==> src/rtl/lc2k_pkg.sv <==
// Shared LC2K PC-unit types, default widths and the offset sign-extension helper.
package lc2k_pkg;

  localparam int unsigned PC_W_DEF  = 16;
  localparam int unsigned OFF_W_DEF = 16;

  typedef enum logic [1:0] {
    ST_RUN   = 2'd0,
    ST_STALL = 2'd1,
    ST_HALT  = 2'd2
  } pc_state_e;

  // Sign-extends the low w bits of v to 64 bits; callers truncate to their width.
  function automatic logic [63:0] sext(input logic [63:0] v, input int unsigned w);
    logic [63:0] m;
    logic [63:0] r;
    m = (w >= 64) ? '1 : ((64'd1 << w) - 64'd1);
    r = v & m;
    if (((r >> (w - 1)) & 64'd1) != 64'd0) begin
      r = r | ~m;
    end
    return r;
  endfunction

endpackage

==> src/rtl/pc_unit_if.sv <==
// Fetch handshake plus redirect/stall/halt controls between the PC unit and its neighbours.
interface pc_unit_if #(
  parameter int unsigned PC_W  = lc2k_pkg::PC_W_DEF,
  parameter int unsigned OFF_W = lc2k_pkg::OFF_W_DEF
);
  logic             fetch_valid;
  logic             fetch_ready;
  logic [PC_W-1:0]  pc;
  logic [PC_W-1:0]  pc_plus_one;
  logic             beq_taken;
  logic [OFF_W-1:0] beq_offset;
  logic             jalr_en;
  logic [PC_W-1:0]  jalr_target;
  logic             stall;
  logic             halt;
  logic             halted;
  logic             redirect_pending;

  modport master (
    output fetch_valid, pc, pc_plus_one, halted, redirect_pending,
    input  fetch_ready, beq_taken, beq_offset, jalr_en, jalr_target, stall, halt
  );

  modport slave (
    input  fetch_valid, pc, pc_plus_one, halted, redirect_pending,
    output fetch_ready, beq_taken, beq_offset, jalr_en, jalr_target, stall, halt
  );
endinterface

==> src/rtl/pc_next_sel.sv <==
// Combinational next-state select for the PC unit: halt, redirect, deferred redirect,
// stall and sequential advance, in that priority.
module pc_next_sel
  import lc2k_pkg::*;
#(
  parameter int unsigned PC_W  = PC_W_DEF,
  parameter int unsigned OFF_W = OFF_W_DEF
) (
  input  pc_state_e        i_state,
  input  logic             i_fetch_valid,
  input  logic             i_fetch_ready,
  input  logic             i_halt,
  input  logic             i_stall,
  input  logic             i_beq_taken,
  input  logic [OFF_W-1:0] i_beq_offset,
  input  logic             i_jalr_en,
  input  logic [PC_W-1:0]  i_jalr_target,
  input  logic [PC_W-1:0]  i_pc,
  input  logic [PC_W-1:0]  i_pc_plus_one,
  input  logic             i_pend,
  input  logic [PC_W-1:0]  i_pend_target,
  output pc_state_e        o_state,
  output logic [PC_W-1:0]  o_pc,
  output logic             o_pend,
  output logic [PC_W-1:0]  o_pend_target
);

  logic            w_redir;
  logic            w_accept;
  logic [PC_W-1:0] w_beq_target;
  logic [PC_W-1:0] w_target;

  assign w_redir      = i_jalr_en || i_beq_taken;
  assign w_accept     = i_fetch_valid && i_fetch_ready;
  assign w_beq_target = i_pc_plus_one + PC_W'(sext(64'(i_beq_offset), OFF_W));
  assign w_target     = i_jalr_en ? i_jalr_target : w_beq_target;

  always_comb begin
    o_state       = i_state;
    o_pc          = i_pc;
    o_pend        = i_pend;
    o_pend_target = i_pend_target;
    if (i_state == ST_HALT) begin
      o_state = ST_HALT;
    end else if (i_halt) begin
      o_state = ST_HALT;
      o_pend  = 1'b0;
    end else begin
      o_state = i_stall ? ST_STALL : ST_RUN;
      // An unaccepted fetch must keep pc stable, so the redirect is parked instead.
      if (w_redir && (i_state == ST_RUN) && i_fetch_valid && !i_fetch_ready) begin
        o_pend        = 1'b1;
        o_pend_target = w_target;
      end else if (w_redir) begin
        o_pc   = w_target;
        o_pend = 1'b0;
      end else if (i_pend && (w_accept || (i_state != ST_RUN))) begin
        o_pc   = i_pend_target;
        o_pend = 1'b0;
      end else if (!i_stall && w_accept) begin
        o_pc = i_pc_plus_one;
      end
    end
  end

endmodule

==> src/rtl/pc_unit.sv <==
// LC2K program-counter unit: PC register, run/stall/halt state and fetch handshake.
module pc_unit
  import lc2k_pkg::*;
#(
  parameter int unsigned     PC_W     = PC_W_DEF,
  parameter int unsigned     OFF_W    = OFF_W_DEF,
  parameter logic [PC_W-1:0] RESET_PC = '0
) (
  input  logic       clk,
  input  logic       rst_n,
  pc_unit_if.master  bus
);

  pc_state_e       r_state;
  pc_state_e       w_state_nxt;
  logic [PC_W-1:0] r_pc;
  logic [PC_W-1:0] w_pc_nxt;
  logic [PC_W-1:0] w_pc_plus_one;
  logic            r_pend;
  logic            w_pend_nxt;
  logic [PC_W-1:0] r_pend_target;
  logic [PC_W-1:0] w_pend_target_nxt;
  logic            r_started;
  logic            w_fetch_valid;

  // r_started keeps fetch_valid low until the first edge after reset release.
  assign w_fetch_valid = r_started && (r_state == ST_RUN);
  assign w_pc_plus_one = r_pc + PC_W'(1);

  assign bus.fetch_valid      = w_fetch_valid;
  assign bus.pc               = r_pc;
  assign bus.pc_plus_one      = w_pc_plus_one;
  assign bus.halted           = (r_state == ST_HALT);
  assign bus.redirect_pending = r_pend;

  pc_next_sel #(
    .PC_W  (PC_W),
    .OFF_W (OFF_W)
  ) u_next_sel (
    .i_state       (r_state),
    .i_fetch_valid (w_fetch_valid),
    .i_fetch_ready (bus.fetch_ready),
    .i_halt        (bus.halt),
    .i_stall       (bus.stall),
    .i_beq_taken   (bus.beq_taken),
    .i_beq_offset  (bus.beq_offset),
    .i_jalr_en     (bus.jalr_en),
    .i_jalr_target (bus.jalr_target),
    .i_pc          (r_pc),
    .i_pc_plus_one (w_pc_plus_one),
    .i_pend        (r_pend),
    .i_pend_target (r_pend_target),
    .o_state       (w_state_nxt),
    .o_pc          (w_pc_nxt),
    .o_pend        (w_pend_nxt),
    .o_pend_target (w_pend_target_nxt)
  );

  always_ff @(posedge clk or negedge rst_n) begin
    if (!rst_n) begin
      r_state       <= ST_RUN;
      r_pc          <= RESET_PC;
      r_pend        <= 1'b0;
      r_pend_target <= '0;
      r_started     <= 1'b0;
    end else begin
      r_state       <= w_state_nxt;
      r_pc          <= w_pc_nxt;
      r_pend        <= w_pend_nxt;
      r_pend_target <= w_pend_target_nxt;
      r_started     <= 1'b1;
    end
  end

endmodule

==> src/flat_wrapper.sv <==
// flat-port wrapper written by rule: the top's interface ports become plain ports
module pc_unit_flat import lc2k_pkg::*;
#(
  parameter int unsigned     PC_W     = PC_W_DEF,
  parameter int unsigned     OFF_W    = OFF_W_DEF,
  parameter logic [PC_W-1:0] RESET_PC = '0
)
  (clk, rst_n, bus_fetch_valid, bus_pc, bus_pc_plus_one, bus_halted, bus_redirect_pending, bus_fetch_ready, bus_beq_taken, bus_beq_offset, bus_jalr_en, bus_jalr_target, bus_stall, bus_halt);
  pc_unit_if #(.PC_W(PC_W), .OFF_W(OFF_W)) bus_i ();
  input  logic clk;
  input  logic rst_n;
  output wire logic [$bits(bus_i.fetch_valid)-1:0] bus_fetch_valid;
  output wire logic [$bits(bus_i.pc)-1:0] bus_pc;
  output wire logic [$bits(bus_i.pc_plus_one)-1:0] bus_pc_plus_one;
  output wire logic [$bits(bus_i.halted)-1:0] bus_halted;
  output wire logic [$bits(bus_i.redirect_pending)-1:0] bus_redirect_pending;
  input wire logic [$bits(bus_i.fetch_ready)-1:0] bus_fetch_ready;
  input wire logic [$bits(bus_i.beq_taken)-1:0] bus_beq_taken;
  input wire logic [$bits(bus_i.beq_offset)-1:0] bus_beq_offset;
  input wire logic [$bits(bus_i.jalr_en)-1:0] bus_jalr_en;
  input wire logic [$bits(bus_i.jalr_target)-1:0] bus_jalr_target;
  input wire logic [$bits(bus_i.stall)-1:0] bus_stall;
  input wire logic [$bits(bus_i.halt)-1:0] bus_halt;
  assign bus_fetch_valid = bus_i.fetch_valid;
  assign bus_pc = bus_i.pc;
  assign bus_pc_plus_one = bus_i.pc_plus_one;
  assign bus_halted = bus_i.halted;
  assign bus_redirect_pending = bus_i.redirect_pending;
  assign bus_i.fetch_ready = bus_fetch_ready;
  assign bus_i.beq_taken = bus_beq_taken;
  assign bus_i.beq_offset = bus_beq_offset;
  assign bus_i.jalr_en = bus_jalr_en;
  assign bus_i.jalr_target = bus_jalr_target;
  assign bus_i.stall = bus_stall;
  assign bus_i.halt = bus_halt;
  pc_unit #(.PC_W(PC_W), .OFF_W(OFF_W), .RESET_PC(RESET_PC)) u_core (.clk(clk), .rst_n(rst_n), .bus(bus_i));
endmodule
==> config.mk <==
export PLATFORM = ihp-sg13g2
export DESIGN_NAME = pc_unit_flat
export DESIGN_NICKNAME = d
export VERILOG_FILES = /design/src/rtl/lc2k_pkg.sv /design/src/rtl/pc_unit_if.sv /design/src/rtl/pc_next_sel.sv /design/src/rtl/pc_unit.sv /design/src/flat_wrapper.sv
export SDC_FILE = /design/constraint.sdc
export NUM_CORES = 1
export LEC_CHECK = 0
export BUFFER_PORTS_ARGS = -buffer_cell sg13g2_buf_2
export CORE_UTILIZATION = 41
export CTS_CLUSTER_DIAMETER = 50
export DETAILED_ROUTE_END_ITERATION = 16
export HOLD_SLACK_MARGIN = 0.05
export PLACE_DENSITY = 0.66
export SLEW_MARGIN = 30
export SYNTH_ARGS = -nofsm -noshare
export SYNTH_HDL_FRONTEND = slang
export SYNTH_SLANG_ARGS = --single-unit
==> constraint.sdc <==
create_clock -name clk -period 3.1 [get_ports clk]
set_clock_uncertainty 0.1 [all_clocks]
set_input_delay 0 -clock clk [delete_from_list [all_inputs] [get_ports clk]]
set_output_delay 0 -clock clk [all_outputs]
set_load 0.05 [all_outputs]
==> impl_metrics.tcl, run 1 <==
set metrics [dict create \
    status "finished clean" \
    timing.critical_path.slowest_stage_cell "and3_1" \
    final.min_clock_period_ns 2.77 \
    ys.warnings.count 1 \
    cp.required_ns 3.12 \
    detailed_route_drc_error_count 0 \
    clockBufferDepth 2 \
    family_with_the_most_delay_on_the_worst_path "simple AND/OR/NAND/NOR gates" \
    placement_rows 31 \
    gr-usage-metal2 0.196 \
    p_leak_nw 470 \
    top_level_ports 74 \
    start_kind "flip-flop" \
    grt_usage 0.0786 \
    ctsResizeCount 0 \
    nets_in_the_synthesized_netlist 494 \
    detailroute.via_count 3466 \
    port_buffers 73 \
    cts-hold-fix-buffers 22 \
    post-route-period-util 0.895 \
    grt-busiest-layer "Metal2" \
    drt.antenna.violating_nets 0 \
    postSynthRegisterBits 36 \
    worstMarginPinSlew_ns 0.350 \
    clkLatencyLatePin_ns 0.23 \
    n_fill_cell 877 \
    timing.final.setup_violations 0 \
    firstDrtPassIters 4 \
    grt_antenna_before_repair 0 \
    cts-buffers-inserted 9 \
    die_y_um 156 \
    arrival_ns 2.79 \
    place_inst 530 \
    cts_max_level 3 \
    sum_of_buffers_and_inverters_on_the_critical_path 1 \
    avgSynthCellArea_um2 13.3 \
    totalWireLength_um 14100 \
    chipWidth_um 156 \
    detail_route.wl_per_cell_um 24.9 \
    drt_first_iter_violations 214 \
    cts.root.buffer_cell "buf_4" \
    cts_tree "done" \
    core_um2 14200 \
    critical_path.cell_chain "buf_1, and3_1, nand3_1, xnor2_1, nand2_1, nand3_1, a221oi_1, a221oi_1, nor4_2, o21ai_1, o21ai_1, mux2_2, a21oi_1, a21o_1" \
    grt_overflow 0 \
    final_hold_viol_count 0 \
    max-cap-violations 0 \
    cts_post_setup_buffers_inserted 0 \
    pin_count_of_the_biggest_net_entering_global_routing 9 \
    fanout_violations 0 \
    worst_voltage_drop_across_the_vdd_grid_v 0.00771 \
    drive_above_1_share 0.159 \
    insertedDiodeCount 0 \
    critPathKind "flip-flop to flip-flop" \
    slew-limit-headroom 0.860 \
    max_freq_ghz 0.361 \
    initial_core_util 0.427 \
    timing.final.max_slew_violations 0 \
    power_density_nw_per_um2 287 \
    timing.critical_path.slowest_cell_delay_ns 0.27 \
    tapCellCount 0 \
    synth_cells 455 \
    grt_pass1_vias 3580 \
    path_clk_slew_ns 0.04 \
    gp_congestion 0.504 \
    tns_setup_ns 0 \
    grt_setup_unrepaired "no" \
    dpl.hpwl_um 11200 \
    area_growth_syn_to_layout_pct 18.1 \
    type_of_destination_of_the_critical_path "flip-flop" \
    cp_max_fo 8 \
    dieArea_um2 24500 \
    finalNetCount 602 \
    wire_length_of_the_first_global_routing_pass_um 22300 \
    clock_sinks 36 \
    most_used_flip_flop_cell_after_synthesis "dfrbpq_1" \
    syn-cell-area_um2 6050 \
    synthDistinctLibCells 36 \
    min_path_type "primary input to flip-flop" \
    route.detailed.vias_per_inst 6.13 \
    global_route.usage.metal3 0.123 \
    synth_seq_area_share 0.292 \
    use_metal4 0.00411 \
    finalPower_mw 2.05 \
    final_cells 565 \
]
-- registers in the layout (all words and copies together), names as in the netlist --
register,flops
u_core.bus.redirect_pending,1
u_core.r_pend_target,16
u_core.r_started,1
u_core.bus.pc,16
u_core.r_state,2
-- placed cells by master (no fill, tap or decap), drive strengths merged, types with 6 or more instances in the layout --
| cell type | Yosys | routed |
|---|---|---|
| buf | 37 | 121 |
| nand3 | 14 | 14 |
| nor4 | 6 | 6 |
| xor2 | 7 | 7 |
| inv | 26 | 30 |
| nor3 | 12 | 12 |
| xnor2 | 35 | 35 |
| nand2 | 58 | 58 |
| a221oi | 12 | 12 |
| nand4 | 7 | 7 |
| a22oi | 6 | 6 |
| o21ai | 54 | 54 |
| a21oi | 30 | 30 |
| dfrbpq | 36 | 36 |
| and2 | 8 | 8 |
| nand2b | 8 | 8 |
| dlygate4sd3 | 0 | 22 |
| or2 | 8 | 8 |
| nand3b | 6 | 6 |
| mux2 | 30 | 30 |
| nor2 | 36 | 36 |
-- Yosys cell counts, drive strengths merged (7+ instances only) --
master,instances,area [µm²]
xor2,7,102
or2,8,74.4
a221oi,12,174
xnor2,35,508
nand3,14,127
buf,37,361
nand2,58,421
mux2,30,546
nand2b,8,72.6
nand4,7,76.2
nor2,36,265
a21oi,30,272
dfrbpq,36,1760
and2,8,72.6
nor3,12,116
o21ai,54,490
inv,26,143
-- layer usage --
layer   vias up  wire (µm)
Metal5        -          0
Metal3       92       6210
Metal2     1570       7240
Metal4        0        605
Metal1     1804          -
-- final cells by class --
| cell class | instances | area (µm²) | share of cell area |
|---|---|---|---|
| Multi-Input combinational cell | 355 | 3770 | 0.528 |
| Sequential cell | 36 | 1760 | 0.247 |
| Timing Repair Buffer | 134 | 1300 | 0.183 |
| Inverter | 26 | 143 | 0.0201 |
| Clock buffer | 9 | 131 | 0.0183 |
| Clock inverter | 4 | 21.8 | 0.00305 |
| Tie cell | 1 | 7.26 | 0.00102 |
-- worst register-to-register path: stages, from the launching register on --
cell      delay, ns
dfrbpq_1       0.19
buf_1          0.17
and3_1         0.27
nand3_1        0.25
xnor2_1        0.22
nand2_1        0.08
nand3_1        0.11
a221oi_1       0.19
a221oi_1       0.13
nor4_2         0.20
o21ai_1        0.15
o21ai_1        0.22
mux2_2         0.23
a21oi_1        0.08
a21o_1         0.09
-- power breakdown --
group / internal (mW) / switching [mW]
Combinational: 0.376 / 0.673
Clock: 0.110 / 0.118
Sequential: 0.728 / 0.0468
Total: 1.21 / 0.838
-- stage by stage --
step	utilization	instance area, µm²	hold slack [ns]	setup slack [ns]
final	0.504	7140	0.0651	0.326
after global routing	0.504	7140	0.0595	0.0475
after CTS	0.504	7140	0.0585	0.328
after detailed placement	0.468	6630	0.0626	0.350
after global placement	0.468	6630	0.0627	0.491
after floorplan	-	6050	-0.0135	0.405
-- path summary, 6_finish.rpt --
check	startpoint	end	slack [ns]	cells past startpoint
hold / removal	bus_fetch_ready	u_core.r_pend_target[2]$_DFFE_PN0P_	0.07	3
setup / recovery	u_core.bus.pc[1]$_DFFE_PN0P_	u_core.r_pend_target[15]$_DFFE_PN0P_	0.33	14
setup reg to reg	u_core.bus.pc[1]$_DFFE_PN0P_	u_core.r_pend_target[15]$_DFFE_PN0P_	0.33	14
hold reg to reg	u_core.r_pend_target[9]$_DFFE_PN0P_	u_core.r_pend_target[9]$_DFFE_PN0P_	0.19	2
max in group asynchronous	rst_n	u_core.r_pend_target[8]$_DFFE_PN0P_	2.50	3
min in group asynchronous	rst_n	u_core.bus.pc[15]$_DFFE_PN0P_	0.09	2
-- logic make-up (layout without fill, tap and decap cells) --
| family | after synthesis | count (layout) | share of synthesized area |
|---|---|---|---|
| xor+xnor | 42 | 42 | 0.101 |
| flops | 36 | 36 | 0.292 |
| buf+inv | 63 | 173 | 0.0834 |
| mux | 30 | 30 | 0.0903 |
| simple gates | 176 | 176 | 0.257 |
| compound gates | 107 | 107 | 0.176 |
| other cells | 1 | 1 | 0.00120 |
Note: power is estimated with default switching activity, not from simulation.
==> run 2: changes to the inputs <==
ABC_AREA = 1   (was unset)
PLACE_DENSITY = 0.67   (was 0.66)
==> impl_metrics.tcl, run 2 <==
set metrics [dict create \
    status "finished clean" \
    cts_max_level 3 \
    min_path_type "primary input to flip-flop" \
    synth.cells.most_frequent "95 x nand2_1, 66 x inv_1, 43 x a21oi_1" \
    timing.final.max_slew_violations 0 \
    netlist_top_cells_area "dfrbpq_1 35%, nand2_1 14%, a21oi_1 7.8%" \
    critPathCapture "u_core.bus.pc[15]$_DFFE_PN0P_" \
    synthMostInstantiatedCell "nand2_1" \
    critical_path_depth 23 \
    post-route-period-util 0.822 \
    route.detailed.vias_per_inst 5.25 \
    r2r.worst_path.cells 23 \
    ys.warnings.count 1 \
    tns_setup_ns 0 \
    most_used_flip_flop_cell_after_synthesis "dfrbpq_1" \
    layout.cells.most_common "nand2_1" \
    critical_r2r_launch "u_core.bus.pc[0]$_DFFE_PN0P_" \
    setup.reg_to_reg.worst_slack_ns 0.55 \
    cts-buffers-inserted 9 \
    finalPower_mw 2.06 \
    arrival_ns 2.55 \
    place_inst 505 \
    drt_first_iter_violations 103 \
    detailroute.via_count 2842 \
    detail_route.wl_per_cell_um 20.2 \
    max_freq_ghz 0.393 \
    chipWidth_um 145 \
    initial_core_util 0.428 \
    family_with_the_most_delay_on_the_worst_path "simple AND/OR/NAND/NOR gates" \
    drive_above_1_share 0.200 \
    cts.root.buffer_cell "buf_4" \
    synth_largest_area_cell "dfrbpq_1" \
    max-cap-violations 0 \
    port_buffers 73 \
    post-synth-top-area-fraction 0.354 \
    dpl.hpwl_um 8960 \
    tapCellCount 0 \
    cp.required_ns 3.11 \
    type_of_destination_of_the_critical_path "flip-flop" \
    insertedDiodeCount 0 \
    nets_in_the_synthesized_netlist 463 \
    multi_input_area_um2 2670 \
    design_area_um2 6220 \
    final.min_clock_period_ns 2.55 \
    timing.critical_path.slowest_cell_delay_ns 0.26 \
    top_level_ports 74 \
    postSynthRegisterBits 36 \
    core_um2 11600 \
    slew-limit-headroom 0.852 \
    fanout_violations 0 \
    detailed_route_drc_error_count 0 \
    critPathKind "flip-flop to flip-flop" \
    n_fill_cell 711 \
    regToRegEndpoint "u_core.bus.pc[15]$_DFFE_PN0P_" \
    synth_cells 424 \
    cp_max_fo 8 \
    area.sequential_um2 1760 \
    worstMarginPinSlew_ns 0.372 \
    die_y_um 145 \
    avgSynthCellArea_um2 11.8 \
    start_kind "flip-flop" \
    grt_usage 0.0717 \
    ctsResizeCount 0 \
    final_hold_viol_count 0 \
    grt_overflow 0 \
    firstDrtPassIters 4 \
    timing.final.setup_violations 0 \
    path_clk_slew_ns 0.04 \
    syn-cell-area_um2 4980 \
    clockBufferDepth 2 \
    layout_common_cells "95 x nand2_1, 73 x buf_2, 70 x inv_1" \
    drt.antenna.violating_nets 0 \
    grt_antenna_before_repair 0 \
    gp_congestion 0.548 \
    critical_path.cell_chain "nand3_1, nor2_2, nand2_2, nor2_2, inv_2, nor2_2, inv_2, nor3_2, nand2_2, nor3_2, nand2_2, xnor2_1, inv_2, nand2_1, nand2b_1, inv_1, nand3_1, nand2_1, nand2_1, nand2_1, nand3_1, nand3_1, a21oi_1" \
    totalWireLength_um 10900 \
    grt_setup_unrepaired "no" \
    synth_seq_area_share 0.354 \
    power_density_nw_per_um2 331 \
    area_growth_syn_to_layout_pct 24.8 \
    sum_of_buffers_and_inverters_on_the_critical_path 4 \
    dieArea_um2 21100 \
    wire_length_of_the_first_global_routing_pass_um 17700 \
    clkLatencyLatePin_ns 0.22 \
    placed_cell_area_um2 5690 \
    pin_count_of_the_biggest_net_entering_global_routing 9 \
    timing.critical_path.from "u_core.bus.pc[0]$_DFFE_PN0P_" \
    final_cells 541 \
    cts_tree "done" \
    p_leak_nw 366 \
    cts_post_setup_buffers_inserted 0 \
    synthDistinctLibCells 26 \
    timing.critical_path.slowest_stage_cell "dfrbpq_1" \
    worst_voltage_drop_across_the_vdd_grid_v 0.00398 \
    grt_pass1_vias 2959 \
    placement_rows 28 \
    clock_sinks 36 \
    finalNetCount 578 \
]
## run 2: cell count changes in the layout (fill, tap and decap cells not counted), moves of 13 or more
cell / delta
mux2_1: -25
o21ai_1: -23
nand2_1: +37
xnor2_1: -22
inv_1: +41
a21oi_1: +13
buf_1: -17
## run 2: kinds of logic (layout without fill, tap and decap cells)
kind of cell	count (synthesis)	in the layout	share of synthesized area
simple gates	189	189	0.307
compound gates	89	89	0.168
buf+inv	89	206	0.108
flops	36	36	0.354
xor+xnor	16	16	0.0466
mux	4	4	0.0146
other cells	1	1	0.00146
## run 2: stage by stage
step | util | setup slack (ns) | hold slack [ns]
2_1_floorplan | - | 0.438 | -0.00337
3_3_place_gp | 0.489 | 0.633 | 0.0675
3_5_place_dp | 0.489 | 0.559 | 0.0651
4_1_cts | 0.534 | 0.543 | 0.0555
5_1_grt | 0.534 | 0.215 | 0.0596
6_report | 0.534 | 0.553 | 0.0705
## run 2: routing by layer
layer | wire, µm | up-vias | GRT usage | share of wire
Metal4 | 122 | 2 | 0 | 0.011
Metal1 | - | 1591 | - | -
Metal5 | 13 | - | 0 | 0.0012
Metal3 | 5090 | 29 | 0.123 | 0.47
Metal2 | 5720 | 1220 | 0.170 | 0.52
## run 2: layout make-up
| type | count | area share |
|---|---|---|
| clock buffer | 9 | 0.0210 |
| clock inverter | 4 | 0.00350 |
| inverter | 75 | 0.0683 |
| multi-input combinational | 298 | 0.430 |
| sequential | 36 | 0.284 |
| tie | 1 | 0.00117 |
| timing repair buffer | 118 | 0.193 |
## run 2: worst min-delay path: cells and delay by family
kind	cells	cell delay, ns
compound gates	1	0.14
mux	1	0.11
buf+inv	1	0.10
## run 2: repair_timing
| action | in CTS | in global routing |
|---|---|---|
| endpoints found under the hold margin | 40 | 0 |
| hold buffers | 23 | 0 |
| endpoints found under the setup margin | 0 | 0 |
## run 2: power by group
part | switching [mW] | internal [mW] | total (mW)
clock | 0.113 | 0.110 | 0.224
sequential | 0.0438 | 0.714 | 0.758
combinational | 0.739 | 0.339 | 1.08
total | 0.896 | 1.16 | 2.06
## run 2: worst min path at each step
stage | from | end | slack (ns) | cells after the start
2_1_floorplan | rst_n | u_core.bus.pc[0]$_DFFE_PN0P_ | -0.003 | 0
3_3_place_gp | bus_stall | u_core.r_state[0]$_DFF_PN0_ | 0.07 | 3
3_5_place_dp | bus_stall | u_core.r_state[0]$_DFF_PN0_ | 0.07 | 3
4_1_cts | bus_jalr_en | u_core.r_pend_target[0]$_DFFE_PN0P_ | 0.06 | 3
5_1_grt | bus_jalr_en | u_core.r_pend_target[0]$_DFFE_PN0P_ | 0.06 | 3
6_report | bus_jalr_en | u_core.r_pend_target[0]$_DFFE_PN0P_ | 0.07 | 3
==> run 3: changes to the inputs <==
clock period = 2.6 ns   (was 3.1 ns; I/O delays follow)
==> impl_metrics.tcl, run 3 (same netlist as run 2, synthesis figures left out) <==
set metrics [dict create \
    p_leak_nw 352 \
    insertedDiodeCount 0 \
    timing.critical_path.slowest_cell_delay_ns 0.23 \
    timing.critical_path.slowest_stage_cell "dfrbpq_2" \
    cp_max_fo 7 \
    top_level_ports 74 \
    final_core_util 0.558 \
    hold_sp "bus_beq_offset[0]" \
    max-cap-violations 0 \
    status "finished clean" \
    clock_sinks 36 \
    gp_congestion 0.520 \
    start_kind "flip-flop" \
    path_clk_slew_ns 0.05 \
    initial_core_util 0.428 \
    firstDrtPassIters 4 \
    critPathMostFrequentCell "buf_1" \
    arrival_ns 2.44 \
    cts-buffers-inserted 9 \
    final_hold_viol_count 0 \
    worst_voltage_drop_across_the_vdd_grid_v 0.00630 \
    detailroute.via_count 3062 \
    drt_first_iter_violations 200 \
    power_density_nw_per_um2 396 \
    wire_length_of_the_first_global_routing_pass_um 18200 \
    drive_above_1_share 0.198 \
    post-route-period-util 0.934 \
    clkLatencyLatePin_ns 0.24 \
    detailed_route_drc_error_count 0 \
    detail_route.wl_per_cell_um 20.3 \
    fanout_violations 0 \
    grt_pass1_vias 3003 \
    tapCellCount 0 \
    layout.cells.most_common "nand2_1" \
    critPathKind "flip-flop to flip-flop" \
    grt_antenna_before_repair 0 \
    timing.final.setup_violations 0 \
    layout_common_cells "93 x nand2_1, 73 x buf_2, 70 x inv_1" \
    cts_tree "done" \
    final.min_clock_period_ns 2.43 \
    hold_path_end "u_core.r_pend_target[0]$_DFFE_PN0P_" \
    worstMarginPinSlew_ns 0.279 \
    cts.root.buffer_cell "buf_4" \
    dpl.hpwl_um 9120 \
    min_path_type "primary input to flip-flop" \
    critical_r2r_launch "u_core.bus.pc[0]$_DFFE_PN0P_" \
    port_buffers 73 \
    slew-limit-headroom 0.889 \
    grt_usage 0.0735 \
    placement_rows 28 \
    route.detailed.vias_per_inst 5.31 \
    area_growth_syn_to_layout_pct 30.3 \
    max_freq_ghz 0.412 \
    clockBufferDepth 2 \
    grt_overflow 0 \
    chipWidth_um 145 \
    dieArea_um2 21100 \
    drt.antenna.violating_nets 0 \
    cp.required_ns 2.62 \
    finalNetCount 611 \
    r2r.worst_path.cells 25 \
    grt_setup_unrepaired "yes" \
    cts_max_level 3 \
    type_of_destination_of_the_critical_path "flip-flop" \
    setup.reg_to_reg.worst_slack_ns 0.17 \
    totalWireLength_um 11700 \
    pin_count_of_the_biggest_net_entering_global_routing 9 \
    timing.final.max_slew_violations 0 \
    holdPathStages 5 \
    finalPower_mw 2.57 \
    die_y_um 145 \
    regToRegEndpoint "u_core.bus.pc[13]$_DFFE_PN0P_" \
    core_um2 11600 \
]
run 3: timing repair:
item / CTS / global route
resized for setup: 0 / 2
hold endpoints to repair: 38 / 0
endpoints found under the setup margin: 0 / 6
setup buffers: 0 / 30
hold buffers: 22 / 0
run 3: cell type report:
class,count,area [µm²]
Inverter,75,425
Timing Repair Buffer,151,1440
Fill cell,715,5140
Clock buffer,12,152
Tie cell,1,7.26
Clock inverter,4,21.8
Multi-Input combinational cell,298,2680
Sequential cell,36,1770
run 3: stage by stage:
step | hold slack (ns) | cell area, µm² | std cells | setup TNS [ns] | worst slack, ns
after floorplan | -0.00337 | 4990 | 424 | 0 | 0.0616
after global placement | 0.0683 | 5720 | 509 | 0 | 0.224
after detailed placement | 0.0843 | 5720 | 509 | 0 | 0.162
after CTS | 0.0690 | 6260 | 547 | 0 | 0.134
after global routing | 0.0648 | 6490 | 577 | -0.232 | -0.0765
final | 0.0779 | 6490 | 577 | 0 | 0.172
run 3: worst max-delay path by stage:
stage | slack [ns] | to | startpoint
2_1_floorplan | 0.06 | u_core.bus.pc[15]$_DFFE_PN0P_ | u_core.bus.pc[0]$_DFFE_PN0P_
6_report | 0.17 | u_core.bus.pc[13]$_DFFE_PN0P_ | u_core.bus.pc[0]$_DFFE_PN0P_
3_5_place_dp | 0.16 | u_core.bus.pc[15]$_DFFE_PN0P_ | u_core.bus.pc[0]$_DFFE_PN0P_
4_1_cts | 0.13 | u_core.bus.pc[15]$_DFFE_PN0P_ | u_core.bus.pc[0]$_DFFE_PN0P_
3_3_place_gp | 0.22 | u_core.bus.pc[15]$_DFFE_PN0P_ | u_core.bus.pc[0]$_DFFE_PN0P_
5_1_grt | -0.08 | u_core.r_pend_target[15]$_DFFE_PN0P_ | u_core.bus.pc[0]$_DFFE_PN0P_
run 3: power breakdown:
part	internal [mW]	total, mW	switching (mW)
clock	0.144	0.291	0.146
combinational	0.465	1.37	0.910
sequential	0.854	0.905	0.0505
total	1.46	2.57	1.11
run 3: critical path: cells and delay by family (launching register included):
kind	cells	cell delay, ns
flops	1	0.23
xor+xnor	1	0.13
simple gates	10	0.96
buf+inv	12	0.74
compound gates	2	0.14
run 3: per-layer routing:
layer	track usage	wire, µm
Metal2	0.182	6250
Metal3	0.119	5220
Metal4	0	221
Metal5	0	3
